### config.mk
export PLATFORM = ihp-sg13g2
export DESIGN_NAME = button_conditioner
export DESIGN_NICKNAME = d
export VERILOG_FILES = /design/src/rtl/button_conditioner.sv
export SDC_FILE = /design/constraint.sdc
export NUM_CORES = 1
export LEC_CHECK = 0
export BUFFER_PORTS_ARGS = -buffer_cell sg13g2_buf_2
export CORE_AREA = 20 20 83 86
export DETAILED_ROUTE_END_ITERATION = 7
export DIE_AREA = 0 0 103 106
export HOLD_SLACK_MARGIN = 0.1
export PLACE_DENSITY = 0.72
export SLEW_MARGIN = 10
export SYNTH_ARGS = -nofsm -noshare
export SYNTH_HDL_FRONTEND = slang
export SYNTH_SLANG_ARGS = --single-unit
### constraint.sdc
create_clock -name clk -period 1.55 [get_ports clk]
set_input_delay 0.2325 -clock clk [delete_from_list [all_inputs] [get_ports clk]]
set_output_delay 0.2325 -clock clk [all_outputs]
set_load 0.02 [all_outputs]
### src/rtl/button_conditioner.sv
// button_conditioner: synchronizes, debounces and optionally auto-repeats two pushbuttons into
// single-cycle duty step pulses; simultaneous pulses on both channels cancel each other.
module button_conditioner #(
    parameter int unsigned DEBOUNCE_CYCLES = 4,
    parameter int unsigned REPEAT_EN       = 1,
    parameter int unsigned REPEAT_DELAY    = 20,
    parameter int unsigned REPEAT_RATE     = 8
) (
    input  logic clk,
    input  logic reset,
    input  logic btn_inc_raw,
    input  logic btn_dec_raw,
    output logic increase_duty,
    output logic decrease_duty
);
    localparam int unsigned RMAX = (REPEAT_DELAY > REPEAT_RATE) ? REPEAT_DELAY : REPEAT_RATE;
    localparam int CW = $clog2(DEBOUNCE_CYCLES);
    localparam int RW = $clog2(RMAX);
    logic [1:0] s1_q, s2_q, stable_q, stable_d, phase_q, phase_d, press, rep_hit, fire;
    logic [1:0][CW-1:0] cnt_q, cnt_d;
    logic [1:0][RW-1:0] rep_q, rep_d;
    logic inc_q, inc_d, dec_q, dec_d;
    // Index 0 is the increase channel, index 1 the decrease channel.
    // phase_q selects the repeat interval: 0 waits REPEAT_DELAY, 1 waits REPEAT_RATE.
    always_comb begin
        for (int i = 0; i < 2; i++) begin
            stable_d[i] = (s2_q[i] != stable_q[i] && cnt_q[i] == CW'(DEBOUNCE_CYCLES - 1)) ? s2_q[i] : stable_q[i];
            cnt_d[i] = (s2_q[i] != stable_q[i] && cnt_q[i] != CW'(DEBOUNCE_CYCLES - 1)) ? cnt_q[i] + CW'(1) : '0;
            press[i] = stable_d[i] & ~stable_q[i];
            rep_hit[i] = REPEAT_EN != 0 && stable_q[i] && stable_d[i] &&
                         rep_q[i] == (phase_q[i] ? RW'(REPEAT_RATE - 1) : RW'(REPEAT_DELAY - 1));
            rep_d[i] = (REPEAT_EN == 0 || !stable_d[i] || press[i] || rep_hit[i]) ? '0 : rep_q[i] + RW'(1);
            phase_d[i] = stable_d[i] & ~press[i] & (phase_q[i] | rep_hit[i]);
            fire[i] = press[i] | rep_hit[i];
        end
        inc_d = fire[0] & ~fire[1];
        dec_d = fire[1] & ~fire[0];
    end
    always_ff @(posedge clk) begin
        if (reset) begin
            s1_q     <= '0;
            s2_q     <= '0;
            stable_q <= '0;
            phase_q  <= '0;
            cnt_q    <= '0;
            rep_q    <= '0;
            inc_q    <= 1'b0;
            dec_q    <= 1'b0;
        end else begin
            s1_q     <= {btn_dec_raw, btn_inc_raw};
            s2_q     <= s1_q;
            stable_q <= stable_d;
            phase_q  <= phase_d;
            cnt_q    <= cnt_d;
            rep_q    <= rep_d;
            inc_q    <= inc_d;
            dec_q    <= dec_d;
        end
    end
    assign increase_duty = inc_q;
    assign decrease_duty = dec_q;
endmodule
* Word-level counts from Yosys, hierarchy flattened *
Index checks and enable logic that the tools add are counted.

word-level totals
  logic and storage cells = 64
  output and inout port bits = 2
  bits of input ports = 4
  register bits after elaboration = 24

cells by class
  $add $sub $neg = 4
  eq/ne operators = 8
  reductions and logical operators = 18
  bitwise operators = 20
  mux-type cells = 4

operators with widths
  kind                 count
  $add 5x1->5 const B  2
  $eq 5x5->1           2
  $mux 5               2
  $and 1x1->1          8
  $logic_and 1x1->1    8
  $not 1->1            8
  $reduce_or 2->1      4
  $add 2x1->2 const B  2
  $eq 2x2->1 const B   2
  $logic_or 1x1->1     4
  $ne 2x2->1 const B   2
  $or 1x1->1           4
  $logic_not 1->1      2
  $mux 1               2
  $ne 1x1->1           2

* Logic depth before layout (Yosys ltp) *
Gate-level depths: netlist (run 1).

  depth after elaboration = 8
  gate-level depth with buffers = 4
  gate-level depth less buffers = 4

* Worst setup path after synthesis (run 1) *
No wires, ideal clock.

  path kind = register to register
  start = reg rep_q[5] (netlist name)
  end = reg dec_q, in the netlist decrease_duty
  path buffers = 0
  library setup time = 0.138 ns
  arrival time = 0.621 ns
  data required time = 1.412 ns
  path slack = 0.791 ns
  clock period less this slack = 0.759 ns
  cell stages (with the launch flop) = 5
  cell sequence = dfrbpq_1 > and2_2 > nor2b_2 > nand2_1 > a221oi_1

between the ends
  longest elaborated chain between the ends = 4

ends and longest elaborated chain
  element                   RTL line  source
  start: declaration        21        logic [1:0][RW-1:0] rep_q, rep_d;
  start signal: assignment  55        rep_q <= rep_d;
  $eq 5x5->1                31        rep_q[i] == (phase_q[i] ? RW'(REPEAT_RATE - 1) : RW'(REPEAT_DELAY - 1));
  $logic_and 1x1->1         30        rep_hit[i] = REPEAT_EN != 0 && stable_q[i] && stable_d[i] &&
  $or 1x1->1                34        fire[i] = press[i] | rep_hit[i];
  $and 1x1->1               37        dec_d = fire[1] & ~fire[0];
  end signal: assignment    48        dec_q <= 1'b0;
  end signal: assignment    57        dec_q <= dec_d;
  end: declaration          22        logic inc_q, inc_d, dec_q, dec_d;

No other way between the ends.
A chain may end at the register's enable or synchronous reset.

* Final worst setup path (run 1) *
  start = reg rep_q[0] (netlist name)
  end = reg inc_q, in the netlist increase_duty

between the ends
  longest elaborated chain between the ends = 4

ends and longest elaborated chain
  element                 RTL line  source
  $eq 5x5->1              31
  $logic_and 1x1->1       30
  $or 1x1->1              34
  $and 1x1->1             36        inc_d = fire[0] & ~fire[1];
  end signal: assignment  56        inc_q <= inc_d;
  end: declaration        22

No other way between the ends.

==> results of run 1 <==
-- layout by cell type, fill, tap and decap left out, drive strengths merged --
master	count
nand2b	4
nand2	6
nor4	2
dfrbpq	24
nor2b	12
a21oi	6
nor3	6
o21ai	8
nand3	2
nand3b	4
nor2	14
xnor2	6
a21o	2
mux2	4
buf	11
a221oi	2
and2	2
tiehi	24
inv	4
-- sequential cells by signal, summed over array words and instances (netlist names) --
| signal | cells |
|---|---|
| decrease_duty | 1 |
| s2_q | 2 |
| cnt_q | 4 |
| rep_q | 10 |
| phase_q | 2 |
| stable_q | 2 |
| s1_q | 2 |
| increase_duty | 1 |
-- report_power, final --
group	total (W)	internal, W	switching [W]
registers	0.000839	0.000837	0.00000198
logic	0.0000173	0.00000651	0.0000108
clock network	0.000183	0.0000645	0.000119
-- worst max-delay path: stages (launching register included) --
cell      delay (ns)
dfrbpq_1        0.24
and2_1          0.15
nor2b_2         0.14
nand2_1         0.06
a221oi_1        0.14
-- worst max-delay path by stage --
stage | start | endpoint | slack (ns)
after floorplan | rep_q[5] | decrease_duty | 0.79
after global placement | reset | rep_q[4] | 0.68
after detailed placement | reset | rep_q[4] | 0.68
after CTS | phase_q[1] | increase_duty | 0.66
after global routing | rep_q[9] | decrease_duty | 0.58
final | rep_q[0] | increase_duty | 0.68
-- cells by family after synthesis --
family                    count (synthesis)  synth area share
AOI/OAI and AO/OA                        18            0.0899
xor gates and xnor gates                  6            0.0432
buffers and inverters                     5            0.0144
DFF                                      24             0.583
muxes                                     4            0.0369
other                                     1           0.00360
and+or+nand+nor                          52             0.229
-- through the flow --
step | cells | cell area [sq um] | setup slack (ns) | util
floorplan | 133 | 2180 | 0.791 | -
global placement | 138 | 2230 | 0.682 | 0.591
detailed placement | 138 | 2230 | 0.675 | 0.591
CTS | 143 | 2280 | 0.664 | 0.603
global route | 143 | 2280 | 0.581 | 0.603
finish | 143 | 2280 | 0.675 | 0.603
-- cell type report --
cell class                      count  area (sq um)
Inverter                            4          21.8
Multi-Input combinational cell     80           806
Fill cell                         197          1500
Sequential cell                    24          1180
Timing Repair Buffer                6          52.6
Clock buffer                        5          45.4
Tie cell                           24           174
-- per-layer routing --
layer / up-vias / global-route usage / part of all wire
Metal1: 432 / - / -
Metal2: 298 / 0.0920 / 0.55
Metal3: 4 / 0.0569 / 0.44
Metal4: 0 / 0 / 0.0050
Metal5: - / 0 / 0
==> impl_metrics.ini, run 1 <==
[outcome]
status = completed

[timing]
fin_crit_ns = 0.875
maxSlewHeadroom = 0.877
slew_violations = 0
report.final.hold_viol_count = 0
setup_viol = 0
setup-tns-final_ns = 0
whs_ns = 0.181
worst_pin_slew_ns = 0.308
fin_crit_sh = 0.564
max_freq_ghz = 1.14
drv_fanout = 0
fin_skew_ns = 0.00494
grt_setup_unrepaired = no

[layout]
layout-drive-gt1-share = 0.0979
antennaDiodeCount = 0
layout.nets = 149
area_growth_pct = 12.8

[critical_path]
regToRegEndpoint = increase_duty
r2r_cells = 4
crit_required_ns = 1.61
arrival_ns = 0.93
rr_startpoint = rep_q[0]
reg2reg_setup_slack_ns = 0.68
path_class = reg -> reg
critPathMaxFanout = 5
startpoint_type = register
critPathCaptureType = register

[min_path]
min_delay_path_depth = 2
min_from = btn_dec_raw
worstHoldEndpoint = s1_q[1]
hp-class = in -> reg

[clocking]
root_buffer = buf_2
clock_sinks = 24
clkSlewWorstSetupHoldPaths_ns = 0.06
post_cts_resize_count = 0
clk_path_buf_depth = 2
cts.htree.levels = 2
cts_tree = done
clk_latency_ns = 0.20
cts_setup_buffers = 0
cts_buffers = 5
ctsHoldBuffers = 0

[routing]
wl_metal2_mm = 1.33
wl_mm = 2.42
ant_nets = 0
detail_route.wl_per_cell_um = 16.9
drtIter0Drc = 33
dr_wl_metal3_mm = 1.07
dr.pass1.iters = 4
viasPerCell = 5.13
drc = 0
route.metal4.wl_um = 12
dr_total_vias = 734

[die]
dieArea_sq_um = 10900
core_sq_um = 3770
placementRows = 16
initial_core_util = 0.535
die_y_um = 106
taps = 0
die_w_um = 103
io_pins = 6

[global_routing]
grt_overflow = 0
grt_pass1_wl_mm = 4.21
antenna_found_initial = 0
grt_max_degree = 9
track_usage = 0.0359
grt_pass1_vias = 758

[flow_run]
maxCapViolCount = 0

[synth]
ys_seq_area_frac = 0.583
synth_top_area_frac = 0.583
synth_cells = 110
synth_area_sq_um = 2020
ys_top_cells_by_area = dfrbpq_1 (58%), nor2_1 (5.0%), nor2b_1 (4.5%)
yosys.area.top_type = dfrbpq_1
synthTopCellsByCount = dfrbpq_1 (24), nor2_1 (14), nor2b_1 (10), o21ai_1 (8)
ys_ff_latch = 24
ys.flop_type = dfrbpq_1
yosys.cell_types.count = 22
avgSynthCellArea_sq_um = 18.3
yosys_warnings = 1
yosysMostFrequentCell = dfrbpq_1

[placement]
port_buffers = 5
place_hpwl_mm = 1.83
gp_congestion = 0.485

[pwr]
irDropWorstVdd_mv = 2.29
power.density_nw_per_um2 = 457
power.leakage_nw = 101
power_w = 0.00104
Power figures use the tool's default switching activity.
==> run 2, diff against run 1 <==
- clock period: 1.55 -> 0.85 ns (I/O delays scaled with it)
==> run 2 against run 1 <==
Compared with the run above: total power is 84% higher; global-route usage is 0.13 points higher; clock power is 89% higher; die area stayed put; core utilization rose by 6.2 points; maximum frequency is 5.6% higher; highest routed layer unchanged; sequential power grew 82%; final cell count is 16% higher.
==> impl_metrics.ini, run 2 (synthesized netlist as in run 1, its figures left out) <==
[outcome]
status = completed

[timing]
fin_crit_ns = 0.829
maxSlewHeadroom = 0.942
slew_violations = 0
setup_viol = 0
whs_ns = 0.143
drv_fanout = 0
worst_pin_slew_ns = 0.146
grt_setup_unrepaired = yes
setup-tns-final_ns = 0
fin_crit_sh = 0.975
setup_slack_ns = 0.0213
fin_skew_ns = 0.00515
report.final.hold_viol_count = 0
max_freq_ghz = 1.21

[min_path]
min_delay_path_depth = 3
min_from = reset
worstHoldEndpoint = stable_q[0]
hp-class = in -> reg

[critical_path]
startpoint_type = register
crit_required_ns = 0.90
r2r_cells = 4
cp_slowest_cell = dfrbpq_1
critPathCaptureType = register
slowest_delay_ns = 0.27
reg2reg_setup_slack_ns = 0.02
path_cells = nand3b_1, o21ai_1, nor2b_1, nor4_1
critPathMaxFanout = 7
path_class = reg -> reg
arrival_ns = 0.88
rr_startpoint = rep_q[8]
regToRegEndpoint = rep_q[9]

[routing]
wl_metal2_mm = 1.52
dr.pass1.iters = 4
dr_total_vias = 881
route.metal4.wl_um = 101
wl_mm = 2.84
drc = 0
drtIter0Drc = 35
ant_nets = 0
dr_wl_metal3_mm = 1.22
detail_route.wl_per_cell_um = 17.1
viasPerCell = 5.31

[die]
die_y_um = 106
taps = 0
die_w_um = 103
placementRows = 16
dieArea_sq_um = 10900
io_pins = 6
core_sq_um = 3770
initial_core_util = 0.535

[placement]
placed_cell_area_sq_um = 2290
place_hpwl_mm = 1.97
port_buffers = 5
gp_congestion = 0.473
dp_slack_ns = 0.0372

[pwr]
sw_frac_of_total = 0.131
power.leakage_nw = 87.8
clkPwrFrac = 0.180
irDropWorstVdd_mv = 7.16
power_frac_comb = 0.019
seqPwrFrac = 0.800
switchingPower_w = 0.000251
power.density_nw_per_um2 = 762
internal_power_w = 0.00166

[clocking]
clk_path_buf_depth = 2
cts_tree = done
clock_sinks = 24
cts_buffers = 5
clkSlewWorstSetupHoldPaths_ns = 0.07
root_buffer = buf_2
clk_latency_ns = 0.20
cts.htree.levels = 2

[global_routing]
track_usage = 0.0372
grt_max_degree = 9
grt_pass1_vias = 811
antenna_found_initial = 0
grt_pass1_wl_mm = 4.38
grt_overflow = 0

[layout]
top_regs = rep_q x10, cnt_q x4
antennaDiodeCount = 0
final_cell_mix = tiehi (24), buf_1 (18), dfrbpq_1 (15)
postLayoutCellArea_sq_um = 2510
largest_register_ffs = 10
final_common_cell = tiehi
top_register = rep_q
area_growth_pct = 24.4
layout-drive-gt1-share = 0.199
layout.nets = 172

[flow_run]
maxCapViolCount = 0
run 2: cell types whose count changed in the layout (fill, tap and decap cells not counted), moves of 2 or more:
cell / delta
buf_1: +17
dfrbpq_1: -9
dfrbpq_2: +9
buf_2: +4
nand2_1: -3
nand2_2: +3
dlygate4sd3_1: +2
run 2: timing repair:
action,4_1_cts,5_1_grt
hold endpoints to repair,2,0
resized for setup,0,18
setup endpoints to repair,0,10
hold buffers,2,0
setup buffers,0,13
run 2: through the flow:
step,util,std cells,power (W)
global placement,0.606,146,0.00159
CTS,0.627,153,0.00192
detailed placement,0.606,146,0.00159
global route,0.665,166,0.00196
floorplan,-,133,0.00158
finish,0.665,166,0.00191
run 2: metal layers:
metal	up-vias	part of all wire	global-route usage
Metal1	478	-	-
Metal4	0	0.036	0
Metal2	370	0.53	0.0989
Metal5	-	0	0
Metal3	33	0.43	0.0563
run 2: power groups by stage:
stage | clock network (W) | registers (W) | logic (W)
6_report | 0.000345 | 0.00153 | 0.0000371
5_1_grt | 0.000390 | 0.00153 | 0.0000419
4_1_cts | 0.000357 | 0.00153 | 0.0000358
3_5_place_dp | 0 | 0.00156 | 0.0000302
3_3_place_gp | 0 | 0.00156 | 0.0000295
2_1_floorplan | 0 | 0.00156 | 0.0000229
run 2: worst max-delay path: cells and delay by family, from the launching register on:
kind / cells / cell delay, ns
AND/OR/NAND/NOR: 3 / 0.35
flip-flops: 1 / 0.27
AO/OA/AOI/OAI: 1 / 0.06
run 2: worst max-delay path by stage:
stage	start	end	slack, ns	cells after the start
after floorplan	rep_q[5]	decrease_duty	0.09	4
after global placement	phase_q[1]	increase_duty	0.03	4
after detailed placement	phase_q[1]	decrease_duty	0.04	4
after CTS	phase_q[1]	decrease_duty	0.01	4
after global routing	rep_q[8]	rep_q[9]	-0.03	4
final	rep_q[8]	rep_q[9]	0.02	4
run 2: cell type report:
class	instances	area, sq um
clock buffers	5	45.4
fillers	191	1260
inverters	4	21.8
multi-input cells	80	831
flip-flops and latches	24	1190
tie cells	24	174
repair buffers	29	245
==> run 3, diff against run 2 <==
- CORE_AREA: 20 20 83 86 -> unset
- CORE_MARGIN: unset -> 20
- CORE_UTILIZATION: unset -> 41
- DIE_AREA: 0 0 103 106 -> unset
- PLACE_DENSITY: 0.72 -> unset
==> run 3 against run 2 <==
Compared with the run above: the run now ends with setup timing unresolved; non-clock buffer count decreased by 7; final cell count decreased by 4.2%; register-to-register slack got worse by 0.04 ns; highest routed layer unchanged.
==> impl_metrics.ini, run 3 (synthesized netlist as in run 1, its figures left out) <==
[die]
io_pins = 6
dieArea_sq_um = 12100
die_y_um = 110
initial_core_util = 0.451
core_sq_um = 4470
taps = 0
placementRows = 17
die_w_um = 110

[placement]
dp_slack_ns = 0.0259
gp_congestion = 0.472
place_hpwl_mm = 2.03
dpl.cell_count = 145
port_buffers = 5

[clocking]
root_buffer = buf_4
clkSlewWorstSetupHoldPaths_ns = 0.05
cts.htree.levels = 2
clk_latency_ns = 0.19
clk_path_buf_depth = 2
clock_sinks = 24
cts_buffers = 5
cts_tree = done

[critical_path]
regToRegEndpoint = rep_q[4]
r2r_cells = 4
critPathCaptureType = register
reg2reg_setup_slack_ns = -0.01
rr_startpoint = rep_q[3]
startpoint_type = register
arrival_ns = 0.93
critPathMaxFanout = 7
startpoint = rep_q[3]
crit_required_ns = 0.92
path_class = reg -> reg

[layout]
layout-drive-gt1-share = 0.170
area_growth_pct = 22.4
top_register = rep_q
fin_util = 0.552
top_regs = rep_q x10, cnt_q x4
layout.nets = 165
largest_register_ffs = 10
antennaDiodeCount = 0
fillers = 245
final_cell_mix = tiehi (24), dfrbpq_1 (18), nor2_1 (14)
fin_cells = 159
final_common_cell = tiehi

[outcome]
violations = setup timing
status = finished with violations

[min_path]
min_delay_path_depth = 3
worstHoldEndpoint = stable_q[1]
min_from = reset
hp-class = in -> reg

[global_routing]
grt_overflow = 0
grt_pass1_vias = 822
grt_pass1_wl_mm = 4.51
metal4_usage = 0
grt_max_degree = 9
antenna_found_initial = 0
track_usage = 0.0334
grt.metal3_usage = 0.0544
grt_use_metal2 = 0.0825
grt_busiest_layer = Metal2

[timing]
report.final.hold_viol_count = 0
grt_setup_unrepaired = yes
maxSlewHeadroom = 0.933
fin_skew_ns = 0.00418
worst_pin_slew_ns = 0.169
max_freq_ghz = 1.16
slew_violations = 0
drv_fanout = 0
fin_crit_ns = 0.864
setup_viol = 1
fin_crit_sh = 1.02
setup-tns-final_ns = -0.0139
setup_slack_ns = -0.0139

[routing]
dr.pass1.iters = 4
wl_mm = 2.87
drtIter0Drc = 35
viasPerCell = 5.32
drc = 0
dr_total_vias = 846
detail_route.wl_per_cell_um = 18.1
ant_nets = 0

[flow_run]
maxCapViolCount = 0

[pwr]
power.leakage_nw = 136
irDropWorstVdd_mv = 7.15
power.density_nw_per_um2 = 821
## run 3: how the worst max path moves through the flow
stage | end | slack (ns) | cells past startpoint
2_1_floorplan | decrease_duty | 0.09 | 4
3_3_place_gp | increase_duty | 0.04 | 4
3_5_place_dp | increase_duty | 0.03 | 4
4_1_cts | increase_duty | 0.007 | 4
5_1_grt | increase_duty | -0.07 | 4
6_report | rep_q[4] | -0.01 | 4
## run 3: stage by stage
step,hold WS (ns),total power (W),area (sq um)
2_1_floorplan,0.218,0.00158,2180
3_3_place_gp,0.250,0.00159,2280
3_5_place_dp,0.258,0.00159,2280
4_1_cts,0.157,0.00204,2390
5_1_grt,0.163,0.00210,2470
6_report,0.160,0.00203,2470
## run 3: area by class of cell
| class | instances | area [sq um] | share of cell area |
|---|---|---|---|
| inverter | 4 | 21.8 | 0.00882 |
| multi-input combinational | 80 | 822 | 0.333 |
| tie | 24 | 174 | 0.0705 |
| clock buffer | 5 | 72.6 | 0.0294 |
| sequential | 24 | 1190 | 0.481 |
| timing repair buffer | 22 | 192 | 0.0779 |
## run 3: power by group
part           switching [W]  internal [W]
registers         0.00000420       0.00154
logic              0.0000211     0.0000168
clock network       0.000233      0.000217
## run 3: critical path, stage by stage (launching register included)
cell,delay (ns)
dfrbpq_1,0.24
nand3b_1,0.14
o21ai_1,0.14
nor2b_1,0.16
nor4_1,0.07
## run 3: routing by layer
layer	part of all wire	vias to the layer above	wire length (um)
Metal2	0.55	369	1590
Metal1	-	467	-
Metal3	0.43	10	1230
Metal4	0.017	0	50
Metal5	0	-	0
## run 3: repair_timing
action / in CTS / in global routing
setup buffers: 0 / 7
endpoints found under the setup margin: 0 / 8
hold buffers: 2 / 0
hold endpoints to repair: 2 / 0
resized for setup: 0 / 13
